File: src/rtl/bg_fade_draw.sv
// Background layer for the VGA object mux: per-state RGB332 fill with a border
// frame, cross-fading linearly between state colours one step per frame.
module bg_fade_draw #(
  parameter int          X_FRAME    = 639,
  parameter int          Y_FRAME    = 479,
  parameter int          BORDER_W   = 10,
  parameter logic [7:0]  BORDER_RGB = 8'hFF,
  parameter int          FADE_LOG2  = 3,
  parameter logic [7:0]  PAL0       = 8'b000_100_00,
  parameter logic [7:0]  PAL1       = 8'b100_000_00,
  parameter logic [7:0]  PAL2       = 8'b000_000_10,
  parameter logic [7:0]  PAL3       = 8'b000_000_10
) (
  input  logic        clk,
  input  logic        resetN,
  input  logic        startOfFrame,
  input  logic [1:0]  bgState,
  input  logic [10:0] pixelX,
  input  logic [10:0] pixelY,
  output logic [7:0]  BG_RGB,
  output logic        fadeBusy
);

  localparam logic [4:0]  FADE_LEN = 5'(1 << FADE_LOG2);
  localparam logic [10:0] XF       = 11'(X_FRAME);
  localparam logic [10:0] YF       = 11'(Y_FRAME);
  localparam logic [10:0] BW       = 11'(BORDER_W);
  localparam logic [10:0] XB       = 11'(X_FRAME - BORDER_W);
  localparam logic [10:0] YB       = 11'(Y_FRAME - BORDER_W);

  typedef enum logic {IDLE, FADE} state_t;

  state_t      state, nxt_state;
  logic [1:0]  tgt, nxt_tgt;
  logic [7:0]  from_rgb, nxt_from;
  logic [7:0]  cur_rgb, nxt_cur;
  logic [4:0]  step, nxt_step, step_inc;
  logic        in_vis, on_border;

  function automatic logic [7:0] pal(input logic [1:0] s);
    case (s)
      2'd0:    pal = PAL0;
      2'd1:    pal = PAL1;
      2'd2:    pal = PAL2;
      default: pal = PAL3;
    endcase
  endfunction

  // from + floor(d*step / 2^FADE_LOG2), clamped to the channel range
  function automatic int chan(input int f, input int t, input int s, input int maxv);
    int d, p, r;
    d = t - f;
    p = (d * s) >>> FADE_LOG2;
    r = f + p;
    if (r < 0)    r = 0;
    if (r > maxv) r = maxv;
    return r;
  endfunction

  function automatic logic [7:0] blend(input logic [7:0] f, input logic [7:0] t,
                                       input logic [4:0] s);
    blend = {3'(chan(int'(f[7:5]), int'(t[7:5]), int'(s), 7)),
             3'(chan(int'(f[4:2]), int'(t[4:2]), int'(s), 7)),
             2'(chan(int'(f[1:0]), int'(t[1:0]), int'(s), 3))};
  endfunction

  always_ff @(posedge clk or negedge resetN)
    if (!resetN) state <= IDLE;
    else         state <= nxt_state;

  always_comb begin
    nxt_state = state;
    nxt_tgt   = tgt;
    nxt_from  = from_rgb;
    nxt_step  = step;
    nxt_cur   = cur_rgb;
    step_inc  = step + 5'd1;
    fadeBusy  = (state == FADE);
    case (state)
      IDLE: begin
        nxt_cur = pal(tgt);
        if (bgState != tgt) begin
          nxt_tgt = bgState;
          if (FADE_LOG2 == 0) begin
            nxt_cur = pal(bgState);
          end else begin
            nxt_from  = cur_rgb;
            nxt_step  = 5'd0;
            nxt_cur   = cur_rgb;
            nxt_state = FADE;
          end
        end
      end
      FADE: begin
        // a redirect restarts from the colour on screen, so nothing jumps
        if (bgState != tgt) begin
          nxt_from = cur_rgb;
          nxt_tgt  = bgState;
          nxt_step = 5'd0;
        end else if (startOfFrame) begin
          nxt_step = step_inc;
          nxt_cur  = blend(from_rgb, pal(tgt), step_inc);
          if (step_inc == FADE_LEN) nxt_state = IDLE;
        end
      end
      default: nxt_state = IDLE;
    endcase
  end

  always_ff @(posedge clk or negedge resetN)
    if (!resetN) begin
      tgt      <= 2'd0;
      from_rgb <= PAL0;
      cur_rgb  <= PAL0;
      step     <= 5'd0;
    end else begin
      tgt      <= nxt_tgt;
      from_rgb <= nxt_from;
      cur_rgb  <= nxt_cur;
      step     <= nxt_step;
    end

  always_comb begin
    in_vis    = (pixelX <= XF) && (pixelY <= YF);
    on_border = (BORDER_W > 0) &&
                ((pixelX < BW) || (pixelX > XB) || (pixelY < BW) || (pixelY > YB));
  end

  always_ff @(posedge clk or negedge resetN)
    if (!resetN)        BG_RGB <= 8'h00;
    else if (!in_vis)   BG_RGB <= 8'h00;
    else if (on_border) BG_RGB <= BORDER_RGB;
    else                BG_RGB <= cur_rgb;

endmodule
File: config.mk
export PLATFORM = asap7
export DESIGN_NAME = bg_fade_draw
export DESIGN_NICKNAME = d
export VERILOG_FILES = /design/src/rtl/bg_fade_draw.sv
export SDC_FILE = /design/constraint.sdc
export NUM_CORES = 1
export LEC_CHECK = 0
export BUFFER_PORTS_ARGS = -buffer_cell BUFx2_ASAP7_75t_R
export CAP_MARGIN = 40
export CELL_PAD_IN_SITES_DETAIL_PLACEMENT = 1
export CELL_PAD_IN_SITES_GLOBAL_PLACEMENT = 1
export CORE_MARGIN = 1
export CORE_UTILIZATION = 48
export CORNER = WC
export DETAILED_ROUTE_END_ITERATION = 6
export GPL_TIMING_DRIVEN = 1
export PLACE_DENSITY = 0.89
export SLEW_MARGIN = 0
export SYNTH_ARGS = -nofsm -noshare
export SYNTH_HDL_FRONTEND = slang
export SYNTH_SLANG_ARGS = --single-unit
File: constraint.sdc
# times in ps, capacitances in fF
create_clock -name clk -period 1690 [get_ports clk]
set_input_delay 338 -clock clk [delete_from_list [all_inputs] [get_ports clk]]
set_output_delay 338 -clock clk [all_outputs]
set_load 5 [all_outputs]
* After elaboration in Yosys (flattened, before gate mapping)
Index checks and enable logic that the tools add are counted.
** Cells by class
- Reductions and logical operators :: 7
- $lt $le $gt $ge :: 12
- Bitwise logic cells :: 1
- Equal/unequal tests :: 8
- Multiplexer cells :: 36
- Multipliers :: 3
- Add/sub/neg operators :: 7
** Operators with widths (count)
- 32-bit two-way mux :: 12
- 8-bit two-way mux :: 9
- 32-bit by 4-bit > comparator with 1-bit output, second input constant :: 2
- 32-bit by 3-bit > comparator with 1-bit output, second input constant :: 1
- 8-bit case mux with 2 select lines :: 2
- 11-bit by 4-bit less-than comparator with 1-bit output, second input constant :: 2
- 4-bit by 6-bit multiplier with 10-bit output :: 2
- 4-bit by 7-bit adder with 8-bit output :: 2
- 8-bit by 1-bit less-than comparator with 1-bit output, second input constant :: 2
- 5-bit two-way mux :: 3
- 11-bit by 10-bit > comparator with 1-bit output, second input constant :: 1
- 11-bit by 9-bit > comparator with 1-bit output, second input constant :: 1
- 11-bit by 10-bit less-or-equal comparator with 1-bit output, second input constant :: 1
- 11-bit by 9-bit less-or-equal comparator with 1-bit output, second input constant :: 1
- 5-bit case mux with 2 select lines :: 1
- 3-bit by 6-bit multiplier with 9-bit output :: 1
- 2-bit inequality test, second input constant :: 4
- 3-bit by 3-bit subtractor with 4-bit output :: 2
- 3-bit by 6-bit adder with 7-bit output :: 1
- 7-bit by 1-bit less-than comparator with 1-bit output, second input constant :: 1
- 3-bit two-way mux :: 2
- 5-bit by 1-bit adder with 5-bit output, second input constant :: 1
- 5-bit by 4-bit == test with 1-bit output, second input constant :: 1
- 1-bit two-way mux :: 4
- other kinds (12) :: 15
** Word-level totals
- Register bits after elaboration :: 32
- Output and inout port bits :: 9
- Input port bits :: 27
- Word-level logic and storage cells :: 80

* Logic depth before layout (Yosys ltp)
Gate-level depths: netlist of the first run.
- Depth in word-level cells :: 18
- Depth in mapped cells :: 21
- Depth with buffers taken out :: 20

* Worst setup path before layout of the first run
OpenSTA, ideal clock, no wires.
- Kind :: reg2reg
- From :: register tgt[1]
- To :: register cur_rgb[7]
- Required time :: 1678.8 ps
- Stages on the path, launching flop included :: 19
- Period minus slack after synthesis :: 1226.8 ps
- Setup time :: 11.2 ps
- Path slack :: 463.2 ps
- Path buffers :: 1
- Data arrival time :: 1215.6 ps
- Cells stage by stage :: DFFASRHQNx1 NAND2x1 FAx1 AND2x2 FAx1 INVx1 FAx1 FAx1 AND2x2 INVx1 FAx1 FAx1 FAx1 AND2x2 MAJx2 OR2x2 AO21x1 OA211x2 BUFx2
** On the way
- Cells in the longest elaborated chain, start to end :: 18
- Elaborated cells between the ends (all ways) :: 24
- Those cells by class :: 2 x add/sub; 1 x mul; 2 x order compare; 4 x eq/ne; 13 x mux; 2 x reduce/logical
** RTL lines
- from (decl) :: line 34 : logic [1:0] tgt, nxt_tgt;
- from (signal assigned) :: line 117 : tgt <= nxt_tgt;
- 2-bit by 1-bit == test with 1-bit output or 2-bit logical NOT (tied branches) :: line 41 : case (s)
- 8-bit case mux with 2 select lines :: line 41
- 8-bit two-way mux :: line 100 : end else if (startOfFrame) begin
- 8-bit two-way mux :: line 96 : if (bgState != tgt) begin
- 8-bit two-way mux :: line 79 : case (state)
- 3-bit by 3-bit subtractor with 4-bit output :: line 52 : d = t - f;
- 4-bit by 6-bit multiplier with 10-bit output :: line 53 : p = (d * s) >>> FADE_LOG2;
- 4-bit by 7-bit adder with 8-bit output :: line 54 : r = f + p;
- (+2 left out)
- 32-bit two-way mux :: line 100
- 32-bit two-way mux :: line 96
- 32-bit two-way mux :: line 79
- 32-bit by 4-bit > comparator with 1-bit output :: line 56 : if (r > maxv) r = maxv;
- 3-bit two-way mux :: line 56
- 8-bit two-way mux :: line 100
- 8-bit two-way mux :: line 96
- 8-bit case mux with 2 select lines :: line 79
- to (signal assigned) :: line 119 : cur_rgb <= nxt_cur;
- to (decl) :: line 36 : logic [7:0] cur_rgb, nxt_cur;
Parallel ways exist; a longest one is shown, timed or not. The select of a mux whose other input is x is not followed.
A chain may end at the register's enable or synchronous reset.

* Final worst setup path of the first run
- From :: register tgt[1]
- To :: register cur_rgb[3]
Same word-level chain as after synthesis.

==> results of run 1 <==
state kept, by name, indices dropped and copies added (netlist names):
name and flops:
BG_RGB 8, cur_rgb 8, fadeBusy 1, from_rgb 8
step 5, tgt 2
power by group through the flow:
stage,sequential [mW],combinational (mW),clock (mW)
after CTS,0.0247,0.120,0.0111
after floorplan,0.0239,0.110,0
after detailed placement,0.0251,0.120,0
after global placement,0.0249,0.118,0
final,0.0247,0.120,0.0111
after global routing,0.0250,0.126,0.0117
critical path, stage by stage, from the launching register on:
cell and delay, ps:
DFFASRHQNx1 147, NAND2x1 48, FAx1 66, BUFx2 68, INVx1 48, OR3x1 61, FAx1 110, FAx1 126
XNOR2x2 79, FAx1 41, XNOR2x2 65, XNOR2x2 47, FAx1 27, INVx1 32, XNOR2x2 62, XNOR2x1 29
AO22x1 49, OR2x2 39, AO22x1 38
worst paths after layout:
| kind | start | endpoint | slack [ps] | depth (start not counted) |
|---|---|---|---|---|
| max | tgt[1]$_DFFE_PN0P_ | cur_rgb[3]$_DFFE_PN0P_ | 503 | 18 |
| min | cur_rgb[3]$_DFFE_PN0P_ | BG_RGB[3]$_DFF_PN0_ | 79 | 1 |
| max reg2reg | tgt[1]$_DFFE_PN0P_ | cur_rgb[3]$_DFFE_PN0P_ | 503 | 18 |
| min reg2reg | cur_rgb[3]$_DFFE_PN0P_ | BG_RGB[3]$_DFF_PN0_ | 79 | 1 |
| max in group asynchronous | resetN | from_rgb[4]$_DFFE_PN1P_ | 1297 | 1 |
| min in group asynchronous | resetN | BG_RGB[0]$_DFF_PN0_ | 292 | 1 |
per-layer routing:
layer / vias to the layer above / GRT usage / share of wire
M4: 15 / 0.0193 / 0.081
M1: 1267 / - / -
M7: - / 0 / 0
M2: 1969 / 0.182 / 0.36
M3: 151 / 0.178 / 0.54
M6: 0 / 0 / 0
M5: 0 / 0.0122 / 0.015
final cells by class:
cell class              count  area (um^2)
tie cells                  32         1.40
clock buffers               7        0.642
clock inverters             1       0.0729
fillers                   734         46.3
flip-flops and latches     32         12.1
multi-input cells         271         33.0
inverters                  56         2.45
well taps                  74         2.16
repair buffers             37         2.70
cells by family after synthesis:
group | synth area share
buffers and inverters | 0.0839
AND/OR/NAND/NOR | 0.220
AO/OA/AOI/OAI | 0.189
flip-flops | 0.246
XOR/XNOR | 0.131
adder cells (fa/ha/maj) | 0.129
other | 0.000887
cells in the final DEF, fill, tap and decap left out, types with 11 or more instances in the layout:
master and n:
AND2x2 29, FAx1 28, XNOR2x2 25, TIEHIx1 32, NAND2x1 18, NOR2x1 14
BUFx2 43, INVx1 56, OR2x2 13, DFFASRHQNx1 32, XOR2x2 11, OA21x2 24
AO21x1 19, OR3x1 13
==> flow_metrics.env, run 1 <==
export IMPL_gr_total_overflow=0
export IMPL_cell_internal_pwr_uw=86.1
export IMPL_hp_class="register to register"
export IMPL_core_um2=101
export IMPL_netlist_instances=379
export IMPL_seq_power_share=0.159
export IMPL_yosysWarnings=1
export IMPL_utilization=0.541
export IMPL_irDropWorstVdd_mv=0.890
export IMPL_dp_cells=502
export IMPL_portBuffers=33
export IMPL_synth_top_area_frac=0.246
export IMPL_power_uw=156
export IMPL_grt_pass1_wl_mm=1.58
export IMPL_cts_tree="done"
export IMPL_n_antenna_cell=0
export IMPL_wirelength_um=949
export IMPL_relSlewSlack=0.316
export IMPL_vias_per_cell=6.67
export IMPL_root_buffer="BUFx2"
export IMPL_clock_sinks=32
export IMPL_m4_length_um=77
export IMPL_maxCapViolCount=0
export IMPL_synth_seq_cells=32
export IMPL_postCtsSetupBuffers=0
export IMPL_wl_m3_um=514
export IMPL_critPathRequiredTime_ps=1770
export IMPL_period_minus_slack_ps=1187
export IMPL_endpoint_kind="register"
export IMPL_finalCritPeriodShare=0.702
export IMPL_syn_area_um2=49.3
export IMPL_start_kind="register"
export IMPL_syn_avg_cell_area_um2=0.130
export IMPL_yosysMostFrequentCell="INVx1"
export IMPL_ctsResizeCount=0
export IMPL_tightest_slew_ps=219
export IMPL_dp_hpwl_um=799
export IMPL_antenna_left=0
export IMPL_die_w_um=12.1
export IMPL_fp_dieH_um=12.1
export IMPL_die_area_um2=147
export IMPL_drtPass1Iterations=6
export IMPL_wl_per_cell_um=1.86
export IMPL_crit_type="register to register"
export IMPL_clock_path_buffers=2
export IMPL_wl_m2_um=342
export IMPL_preCtsSetupSlack_ps=497
export IMPL_worst_ep_arrival_time_ps=1267
export IMPL_p_leak_nw=532
export IMPL_synthArstFlopShare=1.00
export IMPL_drt_iter0_markers=60
export IMPL_hold_violations=0
export IMPL_drc=0
export IMPL_synthFlopType="DFFASRHQNx1"
export IMPL_rsz0062_at_grt="no"
export IMPL_synth_top_cell_by_area="DFFASRHQNx1"
export IMPL_rows=37
export IMPL_yosysSeqAreaShare=0.246
export IMPL_clock_fmax_ghz=0.843
export IMPL_num_vias=3402
export IMPL_status="finished clean"
export IMPL_synthTopCellsByArea="DFFASRHQNx1, FAx1, XNOR2x2"
export IMPL_setup_viol=0
export IMPL_initial_utilization=0.489
export IMPL_fin_setup_tns_ps=0
export IMPL_grtUsageTotal=0.0809
export IMPL_path_max_fanout=13
export IMPL_hold_buffers=0
export IMPL_skew_ps=7.42
export IMPL_clk_latency_ps=79
export IMPL_finalInstanceArea_um2=54.6
export IMPL_setup_ws_ps=503
export IMPL_grt_max_degree=33
export IMPL_power_switching_fraction=0.444
export IMPL_cts_buffers=5
export IMPL_p_per_area_nw_per_um2=2860
export IMPL_grt_pass1_vias=3341
export IMPL_synthToLayoutAreaGrowth_pct=10.6
export IMPL_synth_distinct_cells=37
export IMPL_place_gp_congestion=0.574
export IMPL_drive_above_1_share=0.378
export IMPL_synth_common_cells="INVx1, DFFASRHQNx1, AND2x2"
export IMPL_combinationalPowerShare=0.770
export IMPL_nets=490
export IMPL_postPlaceCellArea_um2=53.8
export IMPL_clkPwrFrac=0.071
export IMPL_finalMaxSlewViolations=0
export IMPL_htreeDepth=2
export IMPL_io_pins=36
export IMPL_clk_pin_slew_ps=48
export IMPL_finalNonFillerCells=510
export IMPL_netSwitchingPower_uw=69.2
export IMPL_hold_ws_ps=79.4
Note: power is estimated with default switching activity, not from simulation.
==> run 2, diff against run 1 <==
--- a/config.mk
+++ b/config.mk
@@ -10,11 +10,11 @@
 export CELL_PAD_IN_SITES_DETAIL_PLACEMENT = 1
 export CELL_PAD_IN_SITES_GLOBAL_PLACEMENT = 1
 export CORE_MARGIN = 1
-export CORE_UTILIZATION = 48
+export CORE_UTILIZATION = 44
 export CORNER = WC
 export DETAILED_ROUTE_END_ITERATION = 6
 export GPL_TIMING_DRIVEN = 1
-export PLACE_DENSITY = 0.89
+export PLACE_DENSITY = 0.87
 export SLEW_MARGIN = 0
 export SYNTH_ARGS = -nofsm -noshare
 export SYNTH_HDL_FRONTEND = slang
==> constraint.sdc (replaced) <==
# times in ps, capacitances in fF
create_clock -name clk -period 960 [get_ports clk]
set_input_delay 192 -clock clk [delete_from_list [all_inputs] [get_ports clk]]
set_output_delay 192 -clock clk [all_outputs]
set_load 5 [all_outputs]
==> run 2 against run 1 <==
Against the previous run: the run now ends with setup timing unresolved; non-clock buffer count grew 91; worst hold slack worse by 1.6 ps; count of clock-buffer cells in the layout down 2; sequential power grew 62%; setup slack lost 690 ps; sequential share of layout area is 2.6 points lower; global-route usage up 1.8 points; final area grew 13%.
==> flow_metrics.env, run 2 (synthesis gave the netlist of run 1 again) <==
export IMPL_hold_violations=0
export IMPL_critPathRequiredTime_ps=1046
export IMPL_utilization=0.573
export IMPL_path_cells="NAND2x1 > FAx1 > BUFx3 > AND2x4 > FAx1 > INVx1 > FAx1 > FAx1 > BUFx3 > AND2x4 > INVx3 > FAx1 > INVx1 > FAx1 > FAx1 > INVx1 > XNOR2x2 > XNOR2x1 > AO22x2 > OR2x2 > AO22x2"
export IMPL_drc=0
export IMPL_gr_total_overflow=0
export IMPL_drtPass1Iterations=4
export IMPL_rr_endpoint="cur_rgb[3]$_DFFE_PN0P_"
export IMPL_ff2ff_setup_slack_ps=-190
export IMPL_dp_hpwl_um=986
export IMPL_hp_class="register to register"
export IMPL_grt_pass1_vias=4127
export IMPL_n_antenna_cell=0
export IMPL_start_kind="register"
export IMPL_violations="setup timing"
export IMPL_status="complete, but fails checks"
export IMPL_setup_viol=8
export IMPL_setup_ws_ps=-190
export IMPL_core_um2=108
export IMPL_drive_above_1_share=0.501
export IMPL_fillers=834
export IMPL_grt_pass1_wl_mm=2.06
export IMPL_postPlaceCellArea_um2=59.4
export IMPL_io_pins=36
export IMPL_finalMaxSlewViolations=0
export IMPL_place_gp_congestion=0.556
export IMPL_path_max_fanout=3
export IMPL_rsz0062_at_grt="yes"
export IMPL_crit_type="register to register"
export IMPL_regArea_um2=12.1
export IMPL_irDropWorstVdd_mv=1.92
export IMPL_clk_latency_ps=85
export IMPL_nets=581
export IMPL_power_uw=326
export IMPL_cts_buffers=5
export IMPL_hold_ws_ps=77.8
export IMPL_clock_path_buffers=2
export IMPL_initial_utilization=0.457
export IMPL_endpoint_kind="register"
export IMPL_finalInstanceArea_um2=61.9
export IMPL_rows=38
export IMPL_busiest_layer="M3"
export IMPL_portBuffers=33
export IMPL_antenna_left=0
export IMPL_final_cell_mix="BUFx2, INVx1, DFFASRHQNx1, TIEHIx1, FAx1"
export IMPL_period_minus_slack_ps=1150
export IMPL_groute_layer_m3_usage=0.242
export IMPL_drt_iter0_markers=106
export IMPL_wl_per_cell_um=2.14
export IMPL_finalNonFillerCells=603
export IMPL_grtUsageTotal=0.0990
export IMPL_skew_ps=12.1
export IMPL_p_per_area_nw_per_um2=5260
export IMPL_fp_dieH_um=12.6
export IMPL_crit_path_start="tgt[1]$_DFFE_PN0P_"
export IMPL_cts_tree="done"
export IMPL_final_common_cell="BUFx2"
export IMPL_crit_top_cell="FAx1"
export IMPL_multi_input_area_um2=33.3
export IMPL_die_area_um2=158
export IMPL_root_buffer="BUFx2"
export IMPL_finalCritPeriodShare=1.20
export IMPL_endpoint="cur_rgb[3]$_DFFE_PN0P_"
export IMPL_vias_per_cell=6.69
export IMPL_synthToLayoutAreaGrowth_pct=25.5
export IMPL_critPathMaxStageDelay_ps=115
export IMPL_tightest_slew_ps=172
export IMPL_clock_sinks=32
export IMPL_dp_cells=574
export IMPL_p_leak_nw=671
export IMPL_worstReg2RegStart="tgt[1]$_DFFE_PN0P_"
export IMPL_clock_fmax_ghz=0.869
export IMPL_maxCapViolCount=0
export IMPL_relSlewSlack=0.462
export IMPL_wirelength_mm=1.29
export IMPL_grt_max_degree=25
export IMPL_htreeDepth=2
export IMPL_num_vias=4033
export IMPL_use_m4=0.0222
export IMPL_cp_slowest_cell="FAx1"
export IMPL_hold_path_startpoint="cur_rgb[5]$_DFFE_PN0P_"
export IMPL_gr_usage_m2=0.200
export IMPL_clk_pin_slew_ps=60
export IMPL_fin_setup_tns_ps=-998
export IMPL_reg2reg_depth=21
export IMPL_top_regs="BG_RGB: 8 flops, cur_rgb: 8 flops, from_rgb: 8 flops"
export IMPL_die_w_um=12.6
export IMPL_worst_ep_arrival_time_ps=1236
export IMPL_preCtsSetupSlack_ps=-198
run 2: worst min-delay path by stage:
stage          depth (start not counted)             endpoint
2_1_floorplan                          1  BG_RGB[0]$_DFF_PN0_
3_3_place_gp                           1  BG_RGB[0]$_DFF_PN0_
3_5_place_dp                           1  BG_RGB[2]$_DFF_PN0_
4_1_cts                                1  BG_RGB[5]$_DFF_PN0_
5_1_grt                                1  BG_RGB[5]$_DFF_PN0_
6_report                               1  BG_RGB[5]$_DFF_PN0_
run 2: cell type report:
| cell class | instances | share of cell area |
|---|---|---|
| clock inverter | 3 | 0.00448 |
| clock buffer | 5 | 0.00589 |
| timing repair buffer | 128 | 0.156 |
| inverter | 56 | 0.0412 |
| multi-input combinational | 271 | 0.538 |
| tap | 76 | 0.0358 |
| sequential | 32 | 0.196 |
| tie | 32 | 0.0226 |
run 2: worst max-delay path: cells and delay by family (launching register included):
family          cells  cell delay (ps)
buf+inv             6              198
compound gates      2               85
flops               1              111
fa+ha+maj           7              527
simple gates        4              136
xor+xnor            2               93
run 2: what timing repair did:
item / CTS / global route
hold buffers: 0 / 0
pin swaps: 28 / 20
setup buffers: 17 / 4
gates resized for setup: 7 / 3
endpoints found under the setup margin: 8 / 8
run 2: routing by layer:
| metal | up-vias | wire length, um |
|---|---|---|
| M7 | - | 0 |
| M6 | 0 | 0 |
| M5 | 0 | 9 |
| M4 | 13 | 111 |
| M3 | 225 | 755 |
| M2 | 2341 | 415 |
| M1 | 1454 | - |
run 2: power by group:
part	internal [mW]	total, mW	switching, mW
Combinational	0.140	0.267	0.127
Sequential	0.0343	0.0399	0.00557
Clock	0.00567	0.0188	0.0131
==> run 3, diff against run 2 <==
--- a/config.mk
+++ b/config.mk
@@ -9,12 +9,12 @@
 export CAP_MARGIN = 40
 export CELL_PAD_IN_SITES_DETAIL_PLACEMENT = 1
 export CELL_PAD_IN_SITES_GLOBAL_PLACEMENT = 1
-export CORE_MARGIN = 1
-export CORE_UTILIZATION = 44
+export CORE_MARGIN = 0.5
+export CORE_UTILIZATION = 40
 export CORNER = WC
 export DETAILED_ROUTE_END_ITERATION = 6
 export GPL_TIMING_DRIVEN = 1
-export PLACE_DENSITY = 0.87
+export PLACE_DENSITY = 0.81
 export SLEW_MARGIN = 0
 export SYNTH_ARGS = -nofsm -noshare
 export SYNTH_HDL_FRONTEND = slang
==> run 3 against run 2 <==
Against the previous run: the run still ends with setup timing unresolved; worst hold slack better by 7.2 ps; sequential share of layout area down 0.064 points; routed wire length down 16%; power down 2.2%; register-to-register slack better by 90 ps; cell count unchanged; critical endpoint unchanged; largest power group unchanged; highest routed layer unchanged.
==> flow_metrics.env, run 3 (synthesis gave the netlist of run 1 again) <==
export IMPL_status="complete, but fails checks"
export IMPL_violations="setup timing"
export IMPL_combinationalPowerShare=0.802
export IMPL_finalMaxSlewViolations=0
export IMPL_drc=0
export IMPL_tightest_slew_ps=226
export IMPL_worstReg2RegStart="tgt[0]$_DFFE_PN0P_"
export IMPL_grt_max_degree=33
export IMPL_wirelength_mm=1.09
export IMPL_start_kind="register"
export IMPL_postPlaceCellArea_um2=59.2
export IMPL_skew_ps=5.04
export IMPL_maxCapViolCount=0
export IMPL_die_area_um2=147
export IMPL_top_regs="BG_RGB: 8 flops, cur_rgb: 8 flops, from_rgb: 8 flops"
export IMPL_cell_internal_pwr_uw=184
export IMPL_power_switching_fraction=0.419
export IMPL_seq_power_share=0.126
export IMPL_endpoint="cur_rgb[3]$_DFFE_PN0P_"
export IMPL_path_max_fanout=3
export IMPL_grtUsageTotal=0.0910
export IMPL_n_antenna_cell=0
export IMPL_netSwitchingPower_uw=133
export IMPL_die_w_um=12.1
export IMPL_period_minus_slack_ps=1061
export IMPL_utilization=0.522
export IMPL_endpoint_kind="register"
export IMPL_p_leak_nw=679
export IMPL_final_cell_mix="BUFx2, INVx1, DFFASRHQNx1, TIEHIx1, FAx1"
export IMPL_hold_violations=0
export IMPL_place_gp_congestion=0.541
export IMPL_hold_ws_ps=85.0
export IMPL_dp_hpwl_um=899
export IMPL_finalInstanceArea_um2=62.1
export IMPL_portBuffers=33
export IMPL_clock_sinks=32
export IMPL_ff2ff_setup_slack_ps=-101
export IMPL_finalCritPeriodShare=1.10
export IMPL_drt_iter0_markers=68
export IMPL_io_pins=36
export IMPL_htreeDepth=2
export IMPL_fp_dieH_um=12.1
export IMPL_p_per_area_nw_per_um2=5130
export IMPL_drtPass1Iterations=4
export IMPL_hp_class="register to register"
export IMPL_rr_endpoint="cur_rgb[3]$_DFFE_PN0P_"
export IMPL_final_common_cell="BUFx2"
export IMPL_nets=577
export IMPL_core_um2=119
export IMPL_vias_per_cell=6.32
export IMPL_initial_utilization=0.415
export IMPL_reg2reg_depth=21
export IMPL_clkPwrFrac=0.072
export IMPL_root_buffer="BUFx4"
export IMPL_critPathRequiredTime_ps=1033
export IMPL_rows=40
export IMPL_worst_ep_arrival_time_ps=1133
export IMPL_setup_ws_ps=-101
export IMPL_grt_pass1_wl_mm=1.78
export IMPL_rsz0062_at_grt="yes"
export IMPL_num_vias=3808
export IMPL_crit_path_start="tgt[0]$_DFFE_PN0P_"
export IMPL_clk_latency_ps=80
export IMPL_hold_buffers=0
export IMPL_irDropWorstVdd_mv=1.85
export IMPL_relSlewSlack=0.295
export IMPL_synthToLayoutAreaGrowth_pct=25.9
export IMPL_hold_depth=1
export IMPL_clock_fmax_ghz=0.943
export IMPL_dp_cells=574
export IMPL_finalNonFillerCells=603
export IMPL_wl_per_cell_um=1.80
export IMPL_crit_type="register to register"
export IMPL_grt_pass1_vias=3799
export IMPL_setup_viol=6
export IMPL_clock_path_buffers=2
export IMPL_antenna_left=0
export IMPL_gr_total_overflow=0
export IMPL_cts_buffers=5
export IMPL_preCtsSetupSlack_ps=-150
export IMPL_drive_above_1_share=0.497
export IMPL_cts_tree="done"
export IMPL_clk_pin_slew_ps=33
[run 3: worst min path at each step]
stage                                      start                   to  slack, ps
after floorplan           cur_rgb[0]$_DFFE_PN0P_  BG_RGB[0]$_DFF_PN0_         82
after CTS                 cur_rgb[0]$_DFFE_PN0P_  BG_RGB[0]$_DFF_PN0_         86
final                     cur_rgb[0]$_DFFE_PN0P_  BG_RGB[0]$_DFF_PN0_         85
after global routing      cur_rgb[0]$_DFFE_PN0P_  BG_RGB[0]$_DFF_PN0_         88
after global placement    cur_rgb[4]$_DFFE_PN1P_  BG_RGB[4]$_DFF_PN0_         85
after detailed placement  cur_rgb[0]$_DFFE_PN0P_  BG_RGB[0]$_DFF_PN0_         86
[run 3: timing repair]
action / CTS / global route
endpoints found under the setup margin: 8 / 8
resized for setup: 6 / 8
pin swaps: 23 / 15
setup buffers: 10 / 12
cloned: 0 / 0
[run 3: metrics by stage]
stage               setup TNS, ps  power (mW)
floorplan                   -1225       0.237
detailed placement           -810       0.286
finish                       -550       0.319
CTS                          -576       0.316
global placement             -640       0.281
global route                 -846       0.332
[run 3: power groups by stage]
stage          sequential, mW  clock [mW]  combinational [mW]
2_1_floorplan          0.0423           0               0.195
3_3_place_gp           0.0406           0               0.240
3_5_place_dp           0.0409           0               0.245
4_1_cts                0.0402      0.0228               0.253
5_1_grt                0.0406      0.0239               0.268
6_report               0.0401      0.0228               0.256
[run 3: critical path, cell delays in order, from the launching register on]
cell and delay [ps]:
DFFASRHQNx1 98, BUFx3 40, NAND2x2 18, FAx1 73, BUFx3 41, AND2x4 29
FAx1 58, INVx1 31, FAx1 92, FAx1 93, AND2x2 48, INVx2 15
FAx1 57, INVx1 31, FAx1 49, FAx1 40, INVx1 29, XNOR2x2 60
XNOR2x1 30, AO22x2 46, OR2x2 37, AO22x2 39
[run 3: final cells by class]
cell class                 instances  area (um^2)
timing repair buffer             124         9.54
fill                             841         56.9
tie                               32         1.40
clock buffer                       7        0.787
sequential                        32         12.1
inverter                          56         2.51
multi-input combinational        271         33.3
tap                               80         2.33
clock inverter                     1       0.0729
[run 3: metal layers]
metal  part of all wire  wire length (um)  GRT usage  vias up
M1                    -                 -          -     1444
M5               0.0046                 5    0.00781        0
M7                    0                 0          0        -
M2                 0.36               390      0.205     2163
M6                    0                 0          0        0
M3                 0.55               598      0.205      192
M4                0.085                93     0.0211        9
